**config.mk**
```make
export PLATFORM = ihp-sg13g2
export DESIGN_NAME = ext_pipe
export DESIGN_NICKNAME = d
export VERILOG_FILES = /design/src/rtl/ext_pkg.sv /design/src/rtl/ext_skid_buf.sv /design/src/rtl/ext_pipe.sv
export SDC_FILE = /design/constraint.sdc
export NUM_CORES = 1
export LEC_CHECK = 0
export ABC_AREA = 1
export BUFFER_PORTS_ARGS = -buffer_cell sg13g2_buf_2
export CAP_MARGIN = 20
export CORE_ASPECT_RATIO = 1.5
export CORE_MARGIN = 20
export CORE_UTILIZATION = 45
export DETAILED_ROUTE_END_ITERATION = 6
export PLACE_DENSITY_LB_ADDON = 0.2
export SLEW_MARGIN = 5
export SYNTH_ARGS = -nofsm -noshare
export SYNTH_HDL_FRONTEND = slang
export SYNTH_SLANG_ARGS = --single-unit
```
**constraint.sdc**
```tcl
create_clock -name clk -period 1.46 [get_ports clk]
set_input_delay 0.146 -clock clk [delete_from_list [all_inputs] [get_ports clk]]
set_output_delay 0.146 -clock clk [all_outputs]
set_load 0.02 [all_outputs]
```
**src/rtl/ext_pkg.sv**
```systemverilog
// Shared types and default widths for the immediate/load-data extender.
// Latency: n/a (types and constants only).
// Backpressure: n/a.
package ext_pkg;

  localparam int EXT_DATA_W = 32;
  localparam int EXT_IMM_W  = 16;

  typedef enum logic [2:0] {
    ZERO = 3'd0,
    SIGN = 3'd1,
    HIGH = 3'd2,
    LB   = 3'd3,
    LBU  = 3'd4,
    LH   = 3'd5,
    LHU  = 3'd6,
    LW   = 3'd7
  } ext_mode_e;

  // Occupancy of the two-entry output buffer.
  typedef enum logic [1:0] {
    BUF_EMPTY = 2'd0,
    BUF_ONE   = 2'd1,
    BUF_TWO   = 2'd2
  } buf_state_e;

endpackage

```
**src/rtl/ext_skid_buf.sv**
```systemverilog
// Generic 2-entry valid/ready skid buffer (main output register + one skid entry), with flush.
// Latency: 1 cycle; a payload accepted at edge N is presented from edge N.
// Backpressure: in_ready is a flop, low only while the skid entry holds data.
module ext_skid_buf
  import ext_pkg::*;
#(
  parameter int W = 33
) (
  input  logic         clk,
  input  logic         rst_n,
  input  logic         flush,
  input  logic         in_valid,
  output logic         in_ready,
  input  logic [W-1:0] in_data,
  output logic         out_valid,
  input  logic         out_ready,
  output logic [W-1:0] out_data
);

  buf_state_e   state_q, state_d;
  logic [W-1:0] main_q, skid_q;
  logic         rdy_q;
  logic         acc, drn;
  logic         main_ld, main_from_skid, skid_ld;

  assign acc       = in_valid && rdy_q;
  assign drn       = (state_q != BUF_EMPTY) && out_ready;
  assign in_ready  = rdy_q;
  assign out_valid = (state_q != BUF_EMPTY);
  assign out_data  = main_q;

  // Next occupancy and which register loads; flush overrides everything.
  always_comb begin
    state_d        = state_q;
    main_ld        = 1'b0;
    main_from_skid = 1'b0;
    skid_ld        = 1'b0;
    case (state_q)
      BUF_EMPTY: begin
        if (acc) begin
          state_d = BUF_ONE;
          main_ld = 1'b1;
        end
      end
      BUF_ONE: begin
        if (acc && drn) begin
          main_ld = 1'b1;
        end else if (acc) begin
          state_d = BUF_TWO;
          skid_ld = 1'b1;
        end else if (drn) begin
          state_d = BUF_EMPTY;
        end
      end
      BUF_TWO: begin
        // in_ready is low here, so only a drain can happen.
        if (drn) begin
          state_d        = BUF_ONE;
          main_from_skid = 1'b1;
        end
      end
      default: state_d = BUF_EMPTY;
    endcase
    if (flush) begin
      state_d        = BUF_EMPTY;
      main_ld        = 1'b0;
      main_from_skid = 1'b0;
      skid_ld        = 1'b0;
    end
  end

  // Occupancy, registered ready and the two payload registers.
  always_ff @(posedge clk or negedge rst_n) begin
    if (!rst_n) begin
      state_q <= BUF_EMPTY;
      rdy_q   <= 1'b1;
      main_q  <= '0;
      skid_q  <= '0;
    end else if (flush) begin
      state_q <= BUF_EMPTY;
      rdy_q   <= 1'b1;
      main_q  <= '0;
      skid_q  <= '0;
    end else begin
      state_q <= state_d;
      rdy_q   <= (state_d != BUF_TWO);
      if (main_ld) begin
        main_q <= in_data;
      end else if (main_from_skid) begin
        main_q <= skid_q;
      end
      if (skid_ld) begin
        skid_q <= in_data;
      end
    end
  end

endmodule

```
**src/rtl/ext_pipe.sv**
```systemverilog
// Immediate (zero/sign/high) and load-data (byte/half/word lane + extend) extender.
// Latency: 1 cycle through a 2-entry skid buffer, one result per cycle.
// Backpressure: in_ready (registered) drops once two results are held un-drained.
module ext_pipe
  import ext_pkg::*;
#(
  parameter int DATA_W = EXT_DATA_W,
  parameter int IMM_W  = EXT_IMM_W,
  parameter int OFF_W  = $clog2(DATA_W/8)
) (
  input  logic              clk,
  input  logic              rst_n,
  input  logic              flush,
  input  logic              in_valid,
  output logic              in_ready,
  input  logic [2:0]        in_mode,
  input  logic [IMM_W-1:0]  in_imm,
  input  logic [DATA_W-1:0] in_data,
  input  logic [OFF_W-1:0]  in_off,
  output logic              out_valid,
  input  logic              out_ready,
  output logic [DATA_W-1:0] out_data,
  output logic              out_err
);

  ext_mode_e         mode;
  logic [7:0]        byte_lane;
  logic [15:0]       half_lane;
  logic [DATA_W-1:0] res;
  logic              err;
  logic [DATA_W:0]   buf_out;

  assign mode = ext_mode_e'(in_mode);

  // Little-endian lane select: shift the addressed byte down to bit 0.
  assign byte_lane = 8'(in_data >> {in_off, 3'b000});
  assign half_lane = 16'(in_data >> {in_off, 3'b000});

  // Extend per mode; a misaligned load yields zero data with the error flag.
  always_comb begin
    res = '0;
    err = 1'b0;
    case (mode)
      ZERO: res = {{(DATA_W-IMM_W){1'b0}}, in_imm};
      SIGN: res = {{(DATA_W-IMM_W){in_imm[IMM_W-1]}}, in_imm};
      HIGH: res = {in_imm, {(DATA_W-IMM_W){1'b0}}};
      LB:   res = {{(DATA_W-8){byte_lane[7]}}, byte_lane};
      LBU:  res = {{(DATA_W-8){1'b0}}, byte_lane};
      LH: begin
        if (in_off[0]) err = 1'b1;
        else           res = {{(DATA_W-16){half_lane[15]}}, half_lane};
      end
      LHU: begin
        if (in_off[0]) err = 1'b1;
        else           res = {{(DATA_W-16){1'b0}}, half_lane};
      end
      LW: begin
        if (in_off != '0) err = 1'b1;
        else              res = in_data;
      end
      default: res = '0;
    endcase
  end

  ext_skid_buf #(
    .W(DATA_W + 1)
  ) u_buf (
    .clk       (clk),
    .rst_n     (rst_n),
    .flush     (flush),
    .in_valid  (in_valid),
    .in_ready  (in_ready),
    .in_data   ({err, res}),
    .out_valid (out_valid),
    .out_ready (out_ready),
    .out_data  (buf_out)
  );

  assign out_data = buf_out[DATA_W-1:0];
  assign out_err  = buf_out[DATA_W];

endmodule

```
**ihp-sg13g2_excerpts/config.mk**
```make
# Some lines of ihp-sg13g2/config.mk
# A value set with ?= is a default, which the design's own settings replace.
export DONT_USE_CELLS += \
sg13g2_lgcp_1 \
sg13g2_sighold \
sg13g2_slgcp_1 \
sg13g2_dfrbp_2
export IO_PLACER_V ?= Metal2
export IO_PLACER_H ?= Metal3
export CORE_MARGIN ?= 17.5
export PLACE_DENSITY ?= 0.65
export MIN_ROUTING_LAYER    ?= Metal2
export MAX_ROUTING_LAYER    ?= Metal5
```
**ihp-sg13g2_excerpts/tech.lef**
```lef
# Some lines of ihp-sg13g2/lef/sg13g2_tech.lef
LAYER Metal1
  TYPE ROUTING ;
  DIRECTION HORIZONTAL ;
  PITCH 0.42 ;
  WIDTH 0.16 ;
END Metal1
LAYER Metal2
  TYPE ROUTING ;
  DIRECTION VERTICAL ;
  PITCH 0.48 ;
  WIDTH 0.20 ;
END Metal2
LAYER Metal3
  TYPE ROUTING ;
  DIRECTION HORIZONTAL ;
  PITCH 0.42 ;
  WIDTH 0.20 ;
END Metal3
LAYER Metal4
  TYPE ROUTING ;
  DIRECTION VERTICAL ;
  PITCH 0.48 ;
  WIDTH 0.20 ;
END Metal4
LAYER Metal5
  TYPE ROUTING ;
  DIRECTION HORIZONTAL ;
  PITCH 0.42 ;
  WIDTH 0.20 ;
END Metal5
# Some lines of ihp-sg13g2/lef/sg13g2_stdcell.lef
SITE CoreSite
  CLASS CORE ;
  SIZE 0.48 BY 3.78 ;
END CoreSite
```
**ihp-sg13g2_excerpts/setRC.tcl**
```tcl
# Some lines of ihp-sg13g2/setRC.tcl
# kohm/um and pF/um, for estimates until the routed wires are extracted.
set_layer_rc -layer Metal2 -resistance 2.53519E-03 -capacitance 1.69121E-04
set_layer_rc -layer Metal3 -resistance 1.54329E-03 -capacitance 1.82832E-04
set_layer_rc -layer Metal4 -resistance 6.31424E-04 -capacitance 1.66454E-04
set_layer_rc -layer Metal5 -resistance 6.84051E-04 -capacitance 8.57431E-05
set_wire_rc -signal -resistance 2.07259E-03 -capacitance 1.73072E-04
set_wire_rc -clock -resistance 2.48603E-03 -capacitance 1.44812E-04
```
**ihp-sg13g2_excerpts/cells.lib**
```liberty
/* An excerpt, not the whole library; the values are those that the flow read. It holds, for a
   selection of cell families, the type with the most total area after synthesis of run 1. Some
   cells of the worst setup path after synthesis of run 1 are included. Delay tables are given for
   some arcs of that path, cut to the rows and columns near its slews and loads. Of an arc's
   conditions, only those that set its delay on the path are kept. The other tables are samples, cut
   to their first index points. Other cells, attributes and tables are omitted. */
/* ihp-sg13g2/lib/sg13g2_stdcell_typ_1p20V_25C.lib */
library (sg13g2_stdcell_typ_1p20V_25C) {
  delay_model : table_lookup;
  capacitive_load_unit (1,pf);
  leakage_power_unit : "1pW";
  time_unit : "1ns";
  voltage_unit : "1V";
  nom_temperature : 25;
  nom_voltage : 1.2;
  operating_conditions (sg13g2_stdcell_typ_1p20V_25C) {
    process : 1;
    temperature : 25;
    voltage : 1.2;
  }
  power_lut_template (POWER_7x7ds1) {
    variable_1 : input_transition_time;
    variable_2 : total_output_net_capacitance;
  }
  lu_table_template (TIMING_DELAY_7x7ds1) {
    variable_1 : input_net_transition;
    variable_2 : total_output_net_capacitance;
  }
  power_lut_template (passive_POWER_7x1ds1) {
    variable_1 : input_transition_time;
  }
  cell (sg13g2_a21oi_2) {
    area : 14.5152;
    pin (Y) {
      direction : "output";
      function : "!((A1*A2)+B1)";
      timing () {
        related_pin : "B1";
        timing_sense : negative_unate;
        timing_type : combinational;
        when : "(A1 * !A2)";
        cell_rise (TIMING_DELAY_7x7ds1) {
          index_1 ("0.0186, 0.0966");
          index_2 ("0.001, 0.0468, 0.078");
          values ( \
            "0.0401992, 0.177198, 0.267732", \
            "0.0660543, 0.212434, 0.303201" \
          );
        }
      }
    }
    pin (A1) {
      direction : "input";
      capacitance : 0.00581304;
    }
    pin (A2) {
      direction : "input";
      capacitance : 0.00608028;
    }
    pin (B1) {
      direction : "input";
      capacitance : 0.00564011;
    }
  }
  cell (sg13g2_buf_8) {
    area : 23.5872;
    pin (X) {
      direction : "output";
      function : "A";
      timing () {
        related_pin : "A";
        timing_sense : positive_unate;
        timing_type : combinational;
        cell_fall (TIMING_DELAY_7x7ds1) {
          index_1 ("0.0966, 0.174");
          index_2 ("0.001, 0.1872");
          values ( \
            "0.100198, 0.166951", \
            "0.124937, 0.193854" \
          );
        }
      }
    }
    pin (A) {
      direction : "input";
      capacitance : 0.00856578;
    }
  }
  cell (sg13g2_dfrbpq_1) {
    area : 48.9888;
    cell_leakage_power : 510.516;
    pin (Q) {
      direction : "output";
      function : "IQ";
    }
    pin (CLK) {
      direction : "input";
      capacitance : 0.00276968;
      internal_power () {
        rise_power (passive_POWER_7x1ds1) {
          index_1 ("0.0186, 0.0966, 0.174");
          values ( \
            "0.0110468, 0.0106605, 0.0106869" \
          );
        }
      }
    }
    pin (D) {
      direction : "input";
      capacitance : 0.00141962;
    }
    pin (RESET_B) {
      direction : "input";
      capacitance : 0.00508666;
    }
    ff (IQ,IQN) {
      clear : "RESET_B'";
      clocked_on : "CLK";
      next_state : "D";
    }
  }
  cell (sg13g2_nand2_1) {
    area : 7.2576;
    cell_leakage_power : 81.2456;
    pin (Y) {
      direction : "output";
      function : "!(A*B)";
      internal_power () {
        related_pin : "B";
        rise_power (POWER_7x7ds1) {
          index_1 ("0.0186, 0.0966, 0.174");
          index_2 ("0.001, 0.0234, 0.039");
          values ( \
            "0.00191815, 0.00206323, 0.00203896", \
            "0.00176814, 0.00192937, 0.00193448", \
            "0.00188254, 0.00186873, 0.00190522" \
          );
        }
      }
    }
    pin (A) {
      direction : "input";
      capacitance : 0.00288593;
    }
    pin (B) {
      direction : "input";
      capacitance : 0.00297812;
    }
  }
  cell (sg13g2_nand2_2) {
    area : 10.8864;
    pin (Y) {
      direction : "output";
      function : "!(A*B)";
      timing () {
        related_pin : "A";
        timing_sense : negative_unate;
        timing_type : combinational;
        cell_rise (TIMING_DELAY_7x7ds1) {
          index_1 ("0.0186, 0.0966");
          index_2 ("0.001, 0.0468");
          values ( \
            "0.0204448, 0.0866931", \
            "0.0389719, 0.129352" \
          );
        }
        cell_fall (TIMING_DELAY_7x7ds1) {
          index_1 ("0.0186, 0.0966");
          index_2 ("0.001, 0.0468, 0.078");
          values ( \
            "0.027759, 0.128487, 0.194985", \
            "0.0486642, 0.169885, 0.237191" \
          );
        }
      }
    }
    pin (A) {
      direction : "input";
      capacitance : 0.00559162;
    }
    pin (B) {
      direction : "input";
      capacitance : 0.00571313;
    }
  }
  cell (sg13g2_nand3_1) {
    area : 9.072;
    pin (Y) {
      direction : "output";
      function : "!(A*B*C)";
      timing () {
        related_pin : "A";
        timing_sense : negative_unate;
        timing_type : combinational;
        cell_fall (TIMING_DELAY_7x7ds1) {
          index_1 ("0.0186, 0.0966");
          index_2 ("0.001, 0.0234");
          values ( \
            "0.0439296, 0.180243", \
            "0.0694206, 0.217081" \
          );
        }
      }
    }
    pin (A) {
      direction : "input";
      capacitance : 0.00287977;
    }
    pin (B) {
      direction : "input";
      capacitance : 0.00300949;
    }
    pin (C) {
      direction : "input";
      capacitance : 0.00297917;
    }
  }
  cell (sg13g2_nor2b_2) {
    area : 12.7008;
    pin (Y) {
      direction : "output";
      function : "!(A+!B_N)";
      timing () {
        related_pin : "B_N";
        timing_sense : positive_unate;
        timing_type : combinational;
        cell_rise (TIMING_DELAY_7x7ds1) {
          index_1 ("0.0186, 0.0966");
          index_2 ("0.001, 0.0468");
          values ( \
            "0.0785573, 0.213982", \
            "0.116584, 0.252127" \
          );
        }
      }
    }
    pin (A) {
      direction : "input";
      capacitance : 0.00567165;
    }
    pin (B_N) {
      direction : "input";
      capacitance : 0.00268047;
    }
  }
  cell (sg13g2_o21ai_1) {
    area : 9.072;
    cell_leakage_power : 126.64;
    pin (Y) {
      direction : "output";
      function : "!((A1+A2)*B1)";
    }
    pin (A1) {
      direction : "input";
      capacitance : 0.00337155;
    }
    pin (A2) {
      direction : "input";
      capacitance : 0.0033406;
    }
    pin (B1) {
      direction : "input";
      capacitance : 0.00320963;
    }
  }
}
```
### The excerpt's cells in the synthesized netlist of run 1

Cells by type:

| cell type | number | area of all instances (sq um) |
|---|---|---|
| dfrbpq_1 | 69 | 3380.2 |
| nand2_1 | 192 | 1393.5 |
| o21ai_1 | 51 | 462.7 |
| nand3_1 | 42 | 381.0 |
| buf_8 | 16 | 377.4 |
| a21oi_2 | 21 | 304.8 |
| nand2_2 | 6 | 65.3 |
| nor2b_2 | 1 | 12.7 |
| other types (15) | 215 | 1728.6 |
| total | 613 | 8106.2 |

### Worst setup path after synthesis of run 1, arc by arc

Ideal clock, no wire load.

| start of the path | value |
|---|---|
| path kind | input to register |
| arrival at the input port | 0.1460 ns |

Arcs:

| cell type | timing arc | edges | slew at the input (ns) | load (pF) | arc delay (ns) |
|---|---|---|---|---|---|
| nor2b_2 | B_N->Y | rise->rise | 0.0000 | 0.0089 | 0.0929 |
| nand3_1 | A->Y | rise->fall | 0.0573 | 0.0026 | 0.0666 |
| buf_2 | A->X | fall->fall | 0.0531 | 0.0181 | 0.1003 |
| nand2_2 | A->Y | fall->rise | 0.0414 | 0.0114 | 0.0426 |
| nand2_2 | A->Y | rise->fall | 0.0552 | 0.0363 | 0.1226 |
| buf_8 | A->X | fall->fall | 0.1198 | 0.0550 | 0.1271 |
| a21oi_2 | B1->Y | fall->rise | 0.0391 | 0.0031 | 0.0534 |
| nand2_1 | B->Y | rise->fall | 0.0535 | 0.0028 | 0.0542 |
| nand2_1 | A->Y | fall->rise | 0.0325 | 0.0014 | 0.0277 |

| end of the path | value |
|---|---|
| data arrival time | 0.8334 ns |
| required time | 1.3432 ns |
| path slack | 0.5098 ns |

==> results.toml, run 1 <==
[floorplan]
coreArea_um2 = 17300
io_pins = 93
fp.dieH_um = 204
row_count = 42
n_tap_cell = 0
die-area_um2 = 30600
initial_core_util_pct = 46.9
die_w_um = 150

[sta]
period_minus_slack_ps = 1380
setup_viol = 0
timing.final.crit_share_pct = 94.5
worstMarginPinSlew_ps = 314
clock.fmax_mhz = 725
rsz0062_at_grt = "false"
final-hold-violation-count = 0
finalSetupTns_ps = 0
max_slew_margin_pct = 87.5
finalClockSkew_ps = 2.68
drv_fanout = 1
drv_slew = 0

[route]
wl_per_cell_um = 25.9
num_vias = 4452
drcViolationCount = 0
drt_wl_total_um = 19700
drtAntennaViolNets = 0
via_per_inst = 5.84
dr.pass1.iters = 5
drt_iter0_drc = 330

[finish]
fillCellCount = 1040
drive_above_1_share_pct = 21.0
final_nets = 811
area_growth_syn_to_layout_pct = 19.5
n_antenna_cell = 0
design_area_um2 = 9690

[critical_path]
critPathLaunchType = "primary input"
path_class = "in -> reg"
cp.arrival_ps = 1550
crit_fanout = 8
r2r_cells = 8
endpoint_kind = "flip-flop"
cp.required_ps = 1630

[place]
place_congestion = 0.576
dpl.hpwl_um = 16500
numPortBuffers = 92
place_area_um2 = 8860

[clock_tree]
clock_sinks = 69
htree_levels = 4
cts_tree = "built"
cts_buffer_depth = 2
cts_buffers = 17
cts_setup_buffers = 0
cts-root-buf = "buf_8"
clk_pin_slew_worst_paths_ps = 30
clock_latency_ps = 290

[yosys]
synthTopCellsByArea = "dfrbpq_1 42%, nand2_1 17%, o21ai_1 5.7%, nand3_1 4.7%, buf_8 4.7%"
synth.most_common_cell = "nand2_1"
synth_common_cells = "192 x nand2_1, 69 x dfrbpq_1, 64 x inv_1, 51 x o21ai_1, 42 x nand3_1"
syn_area_um2 = 8110
synth_cells = 613
synth_fp_nets = 671
netlist.area_leader.share_pct = 41.7
synth.distinct_cells = 23
avgSynthCellArea_um2 = 13.2
synth_warnings = 1
yosys.area.top_type = "dfrbpq_1"
ys_ff_latch = 69
synthFlopType = "dfrbpq_1"
ys_seq_area_share_pct = 41.7

[power_and_ir_drop]
pwr-share-comb_pct = 10.7
p_sw_mw = 1.08
cell_internal_pwr_mw = 4.53
swShare_pct = 19.2
p_leak_nw = 522
powerDensity_nw_per_um2 = 579
clkPwrFrac_pct = 41.4
seq_power_share_pct = 47.9
ir_drop_mv = 12.5

[run_status]
violations = "max-fanout violations"
status = "finished with violations"

[global_routing]
globalRoute.totalOverflow = 0
grt_pass1_wl_um = 29600
antenna_found_initial = 0
grt_util_all_layers_pct = 8.82
grt_max_degree = 17
grt_pass1_vias = 4461

[hold_path]
hold_class = "in -> reg"
hold_depth = 2

[flow_run]
drv_cap = 0
power groups by stage:
stage | logic, mW | registers (mW) | clock network, mW
floorplan | 0.337 | 2.74 | 0
global placement | 0.590 | 2.71 | 0
detailed placement | 0.597 | 2.71 | 0
CTS | 0.602 | 2.69 | 2.36
global route | 0.658 | 2.69 | 2.44
finish | 0.599 | 2.69 | 2.32
through the flow:
step | power [mW] | utilization, % | setup slack [ps] | hold WS (ps) | cells
floorplan | 3.08 | - | 510 | 208 | 613
global placement | 3.30 | 51.2 | 147 | 279 | 733
detailed placement | 3.30 | 51.2 | 124 | 279 | 733
CTS | 5.64 | 56.0 | 91.1 | 10.7 | 762
global route | 5.79 | 56.0 | 14.0 | 22.7 | 762
finish | 5.61 | 56.0 | 80.0 | 30.6 | 762
placed cells by master (no fill, tap or decap):
cell | synthesis | layout
inv_1 | 64 | 75
nor2b_1 | 18 | 18
nand3_1 | 42 | 42
a21oi_1 | 14 | 14
nor2_1 | 21 | 21
a22oi_1 | 14 | 14
buf_4 | 2 | 1
buf_2 | 16 | 100
buf_1 | 3 | 56
nand2b_1 | 9 | 9
inv_4 | 3 | 3
o21ai_1 | 51 | 51
buf_16 | 0 | 16
buf_8 | 16 | 1
dlygate4sd3_1 | 0 | 1
nand2_1 | 192 | 192
nor4_1 | 2 | 2
nor2_2 | 8 | 8
nor3_1 | 36 | 36
nand2_2 | 6 | 6
nor2b_2 | 1 | 1
a21oi_2 | 21 | 21
and2_1 | 2 | 2
inv_2 | 3 | 3
dfrbpq_1 | 69 | 69
worst max-delay path, stage by stage:
cell and delay (ps):
dlygate4sd3_1 360, buf_2 80, inv_1 30, nand2_1 60, nand3_1 80, buf_1 130, buf_1 220, buf_1 230
a21oi_2 100, o21ai_1 50, nand2_1 60
sequential cells by signal, summed over array words and instances, names as in the netlist:
signal	cells
u_buf.skid_q	33
u_buf.in_ready	1
u_buf.state_q	2
u_buf.out_data	33
cell families after synthesis:
group,after synthesis,share of synthesized area (%)
AO/OA/AOI/OAI,100,12.9
buffers and inverters,107,12.0
flip-flops,69,41.7
AND/OR/NAND/NOR,337,33.4
layer usage:
layer	vias up	track usage (%)	wire (µm)	share of wire, %
Metal1	2301	-	-	-
Metal4	0	0.297	1020	5.2
Metal3	131	13.5	8630	44
Metal5	-	0	0	0
Metal2	2020	22.5	10100	51
path summary, 6_finish.rpt:
kind	from	end	slack, ps
worst min-delay path	flush	u_buf.state_q[1]	30
worst max-delay path	out_ready	u_buf.out_data[2]	80
worst min register to register	u_buf.skid_q[32]	u_buf.skid_q[32]	290
worst max register to register	u_buf.state_q[1]	u_buf.out_data[32]	170
max in group asynchronous	rst_n	u_buf.out_data[2]	890
min in group asynchronous	rst_n	u_buf.skid_q[3]	80
layout make-up:
type | count | area [µm²] | share of cell area (%)
inverters | 70 | 403 | 4.16
clock inverters | 11 | 59.9 | 0.618
clock buffers | 17 | 749 | 7.74
multi-input cells | 437 | 3750 | 38.7
flip-flops and latches | 69 | 3380 | 34.9
repair buffers | 158 | 1340 | 13.9
timing repair:
action	in CTS	in global routing
endpoints found under the hold margin	2	0
hold buffers	1	0
gates resized for setup	0	0
No activity file was read; power rests on OpenSTA's default activity.
==> inputs of run 2 (changes only) <==
ABC_AREA = unset   (was 1)
==> run 2 against run 1 <==
Core utilization shrank 0.18 points; final cell count shrank 14%; largest power group unchanged; largest cell class unchanged; sequential cell count is the same; clock skew grew 10 ps; fmax grew 3.8%; non-clock buffer count grew 15; highest routed layer is now Metal5; critical path depth shrank 4; first-iteration DRC count shrank 11%; sequential share of layout area is essentially flat; critical endpoint is now u_buf.out_data[23]; the flow still finishes with violations (max-fanout violations); die area grew 0.19%.
==> results.toml, run 2 <==
[route]
metal3_length_um = 8170
top_layer_used = "Metal5"
wirelength_metal2_um = 10300
drtAntennaViolNets = 0
num_vias = 4207
via_per_inst = 6.43
wl_metal4_um = 1020
drcViolationCount = 0
dr.pass1.iters = 4
wl_per_cell_um = 29.9
drt_wl_total_um = 19600
drt_iter0_drc = 293

[yosys]
synth_cells = 503
syn_area_um2 = 8130
ys_ff_latch = 69
synth.most_common_cell = "dfrbpq_1"
ys_seq_area_share_pct = 41.6
netlist.area_leader.share_pct = 41.6
synth_warnings = 1
synthTopCellsByArea = "dfrbpq_1 42%, nand2_1 5.0%, a221oi_1 4.8%, nand3_1 4.6%, o21ai_1 4.2%"
avgSynthCellArea_um2 = 16.2
synth_common_cells = "69 x dfrbpq_1, 56 x nand2_1, 41 x nand3_1, 38 x o21ai_1, 27 x a221oi_1"
yosys.area.top_type = "dfrbpq_1"
synthFlopType = "dfrbpq_1"
synth_fp_nets = 561
synth.distinct_cells = 33

[sta]
clock.fmax_mhz = 752
rsz0062_at_grt = "true"
setup_viol = 0
drv_slew = 0
final-hold-violation-count = 0
finalClockSkew_ps = 12.8
period_minus_slack_ps = 1330
worstMarginPinSlew_ps = 284
max_slew_margin_pct = 88.7
drv_fanout = 1
hold_ws_ps = 34.4
timing.final.crit_share_pct = 91.1

[global_routing]
antenna_found_initial = 0
grt_max_degree = 17
grt_pass1_vias = 4253
grt_util_all_layers_pct = 8.83
grt_pass1_wl_um = 29800
globalRoute.totalOverflow = 0

[place]
placedCellCount = 620
dpl.hpwl_um = 15900
place_congestion = 0.542
place_area_um2 = 8840
numPortBuffers = 92

[finish]
design_area_um2 = 9700
area_growth_syn_to_layout_pct = 19.3
layout_common_cells = "100 x buf_2, 69 x dfrbpq_1, 68 x buf_1"
final_nets = 703
final_common_cell = "buf_2"
stdcell_count = 654
drive_above_1_share_pct = 21.3
n_antenna_cell = 0

[critical_path]
r2r-start = "u_buf.in_ready"
cp_top_family = "simple AND/OR/NAND/NOR gates"
crit_start = "u_buf.in_ready"
path_class = "reg -> reg"
cpPeakStageDelay_ps = 300
cp.arrival_ps = 1500
cp.required_ps = 1630
crit_fanout = 7
slowest_stage = "or3_2"
critPathLaunchType = "flip-flop"
endpoint_kind = "flip-flop"
crit_path_cell_trace = "nand2b_1, or3_2, buf_1, buf_2, a221oi_1, o21ai_1, nand3_1"
critPathBufInv = 2

[floorplan]
initial_core_util_pct = 46.8
n_tap_cell = 0
coreArea_um2 = 17400
die-area_um2 = 30600
io_pins = 93
row_count = 42
die_w_um = 150
fp.dieH_um = 205

[power_and_ir_drop]
p_leak_nw = 532
powerDensity_nw_per_um2 = 589
ir_drop_mv = 16.8

[clock_tree]
cts-root-buf = "buf_8"
clk_pin_slew_worst_paths_ps = 30
clock_sinks = 69
cts_buffer_depth = 2
clock_latency_ps = 300
cts_hold_buf = 0
cts_buffers = 17
htree_levels = 4
cts_tree = "built"

[hold_path]
hold_class = "in -> reg"
hold_start = "out_ready"

[run_status]
violations = "max-fanout violations"
status = "finished with violations"

[flow_run]
drv_cap = 0
==> run 2: cell types whose count changed after synthesis, moves of 18 or more <==
cell,before,now
and2_1,2,21
a221oi_1,0,27
inv_1,64,24
nand2_1,192,56
nor3_1,36,12
mux2_1,0,18
a21oi_2,21,0
==> run 2: repair_timing <==
| item | CTS | global route |
|---|---|---|
| endpoints found under the hold margin | 0 | 0 |
| setup buffers | 0 | 6 |
| setup endpoints to repair | 0 | 10 |
| gates resized for setup | 0 | 1 |
==> run 2: area by class of cell <==
cell class / instances / area (µm²)
inverter: 25 / 138
multi-input combinational: 359 / 3870
timing repair buffer: 173 / 1500
clock buffer: 17 / 749
fill: 1022 / 7680
sequential: 69 / 3380
clock inverter: 11 / 59.9
==> run 2: worst register-to-register path, stage by stage, from the launching register on <==
cell and delay (ps):
dfrbpq_1 180, nand2b_1 210, or3_2 300, buf_1 130
buf_2 120, a221oi_1 150, o21ai_1 80, nand3_1 50
==> run 2: kinds of logic after synthesis <==
logic type             count (synthesis)  synth area share (%)
buffers and inverters                 75                  10.8
XOR/XNOR                               1                 0.179
multiplexers                          26                  7.77
AO/OA/AOI/OAI                        113                  15.3
AND/OR/NAND/NOR                      219                  24.4
flip-flops                            69                  41.6
==> run 2: per-layer routing <==
metal	track usage (%)	vias to the layer above
Metal2	23.3	1904
Metal3	12.8	145
Metal1	-	2152
Metal5	0	-
Metal4	0.326	6
==> run 2: report_power, final <==
group / internal (mW) / total [mW] / switching (mW)
Sequential: 2.68 / 2.71 / 0.0311
Clock: 1.66 / 2.34 / 0.682
Combinational: 0.269 / 0.653 / 0.383
==> run 2: worst paths after layout <==
path / depth (start not counted) / end / slack [ps]
setup / recovery: 7 / u_buf.out_data[23] / 130
hold / removal: 2 / u_buf.state_q[1] / 30
setup reg to reg: 7 / u_buf.out_data[23] / 130
hold reg to reg: 2 / u_buf.skid_q[6] / 280
max in group asynchronous: 3 / u_buf.skid_q[15] / 930
min in group asynchronous: 1 / u_buf.out_data[20] / 80
==> run 2: stage by stage <==
| stage | TNS, ps | power [mW] | utilization, % | worst slack [ps] |
|---|---|---|---|---|
| 3_3_place_gp | 0 | 3.37 | 50.9 | 155 |
| 2_1_floorplan | 0 | 3.14 | - | 343 |
| 6_report | 0 | 5.71 | 55.8 | 130 |
| 5_1_grt | -12.1 | 5.88 | 55.8 | -12.1 |
| 3_5_place_dp | 0 | 3.38 | 50.9 | 101 |
| 4_1_cts | 0 | 5.73 | 55.5 | 77.2 |
==> inputs of run 3 (changes only) <==
CORE_MARGIN = unset   (was 20)
==> run 3 against run 2 <==
The run still ends with max-fanout violations unresolved; via count increased by 1.9%; final cell count shrank 0.61%; critical endpoint is now u_buf.out_data[3]; total power decreased by 0.19%; largest cell class unchanged; non-clock buffer count decreased by 4; first-iteration DRC count is 5.8% lower; setup slack got worse by 21 ps; sequential share of layout area increased by 0.16 points; die area shrank 5.7%; global-route usage grew 0.38 points; worst hold slack improved by 3.7 ps.
==> results.toml, run 3 (synthesis gave the netlist of run 2 again) <==
[critical_path]
slowest_stage = "nor3_2"
cp.required_ps = 1620
cp_top_family = "simple AND/OR/NAND/NOR gates"
crit_fanout = 8
cp.arrival_ps = 1510
critPathLaunchType = "flip-flop"
endpoint_kind = "flip-flop"
critPathBufInv = 2
path_class = "reg -> reg"
cpPeakStageDelay_ps = 310
crit_path_cell_trace = "nand2b_1, nor3_2, buf_4, buf_1, o21ai_1, a21oi_1"

[place]
place_congestion = 0.567
place_area_um2 = 8830
numPortBuffers = 92
dpl.hpwl_um = 15700

[global_routing]
grt_pass1_wl_um = 29500
antenna_found_initial = 0
globalRoute.totalOverflow = 0
grt_pass1_vias = 4314
grt_max_degree = 17
grt_util_all_layers_pct = 9.21

[clock_tree]
cts-root-buf = "buf_8"
clock_latency_ps = 300
cts_buffer_depth = 2
cts_tree = "built"
clock_sinks = 69
clk_pin_slew_worst_paths_ps = 30
htree_levels = 4
cts_hold_buf = 0
cts_buffers = 17

[sta]
final-hold-violation-count = 0
setup_viol = 0
worstMarginPinSlew_ps = 295
drv_slew = 0
drv_fanout = 1
finalClockSkew_ps = 4.43
rsz0062_at_grt = "false"
clock.fmax_mhz = 740
max_slew_margin_pct = 88.2
timing.final.crit_share_pct = 92.6
period_minus_slack_ps = 1350

[finish]
final_common_cell = "buf_2"
final_nets = 699
n_antenna_cell = 0
layout_common_cells = "100 x buf_2, 69 x dfrbpq_1, 65 x buf_1"
drive_above_1_share_pct = 21.2
design_area_um2 = 9650
final_util_pct = 54.3
area_growth_syn_to_layout_pct = 18.8

[power_and_ir_drop]
p_leak_nw = 571
powerDensity_nw_per_um2 = 590
ir_drop_mv = 15.2

[route]
wl_per_cell_um = 29.6
drt_iter0_drc = 276
drt_wl_total_um = 19200
dr.pass1.iters = 6
via_per_inst = 6.59
num_vias = 4285
drtAntennaViolNets = 0
drcViolationCount = 0

[flow_run]
drv_cap = 0

[floorplan]
die_w_um = 145
fp.dieH_um = 200
die-area_um2 = 28900
io_pins = 93
row_count = 43
coreArea_um2 = 17800
n_tap_cell = 0
initial_core_util_pct = 45.7

[hold_path]
hold_class = "in -> reg"

[run_status]
violations = "max-fanout violations"
status = "finished with violations"
==> run 3: worst reg2reg max path, stage by stage, from the launching register on <==
cell and delay, ps:
dfrbpq_1 180, nand2b_1 200, nor3_2 310, buf_4 200, buf_1 130, o21ai_1 100, a21oi_1 90
==> run 3: area by class of cell <==
| type | count | area, µm² |
|---|---|---|
| clock inverters | 11 | 59.9 |
| inverters | 25 | 138 |
| repair buffers | 169 | 1460 |
| multi-input cells | 359 | 3870 |
| clock buffers | 17 | 749 |
| fillers | 1001 | 8140 |
| flip-flops and latches | 69 | 3380 |
==> run 3: repair_timing <==
item,in CTS,in global routing
gates resized for setup,0,1
endpoints found under the setup margin,0,8
setup buffers,0,1
==> run 3: final timing paths <==
| kind | to | start | slack [ps] | cells past startpoint |
|---|---|---|---|---|
| hold reg to reg | u_buf.skid_q[0] | u_buf.skid_q[0] | 280 | 2 |
| max in group asynchronous | u_buf.skid_q[8] | rst_n | 810 | 4 |
| hold / removal | u_buf.state_q[1] | out_ready | 40 | 2 |
| min in group asynchronous | u_buf.skid_q[31] | rst_n | 90 | 1 |
| setup / recovery | u_buf.out_data[3] | u_buf.in_ready | 110 | 6 |
| setup reg to reg | u_buf.out_data[3] | u_buf.in_ready | 110 | 6 |
==> run 3: power by group <==
part           internal (mW)  total (mW)  switching [mW]
logic                  0.267       0.649           0.381
registers               2.68        2.71          0.0322
clock network           1.66        2.33           0.674
==> run 3: stage by stage <==
step | setup TNS (ps) | cells | setup WS, ps | power (mW) | hold slack, ps
4_1_cts | 0 | 649 | 94.2 | 5.73 | 26.6
6_report | 0 | 650 | 109 | 5.70 | 38.1
5_1_grt | 0 | 650 | 1.17 | 5.87 | 17.9
2_1_floorplan | 0 | 503 | 343 | 3.14 | 243
3_3_place_gp | -11.0 | 620 | -10.9 | 3.37 | 272
3_5_place_dp | -5.12 | 621 | -5.12 | 3.38 | 276
==> run 3: per-layer routing <==
metal	up-vias	routed length (µm)	global-route usage (%)
Metal5	-	0	0
Metal4	0	918	0.227
Metal3	146	8190	13.8
Metal2	1997	10100	24.3
Metal1	2142	-	-
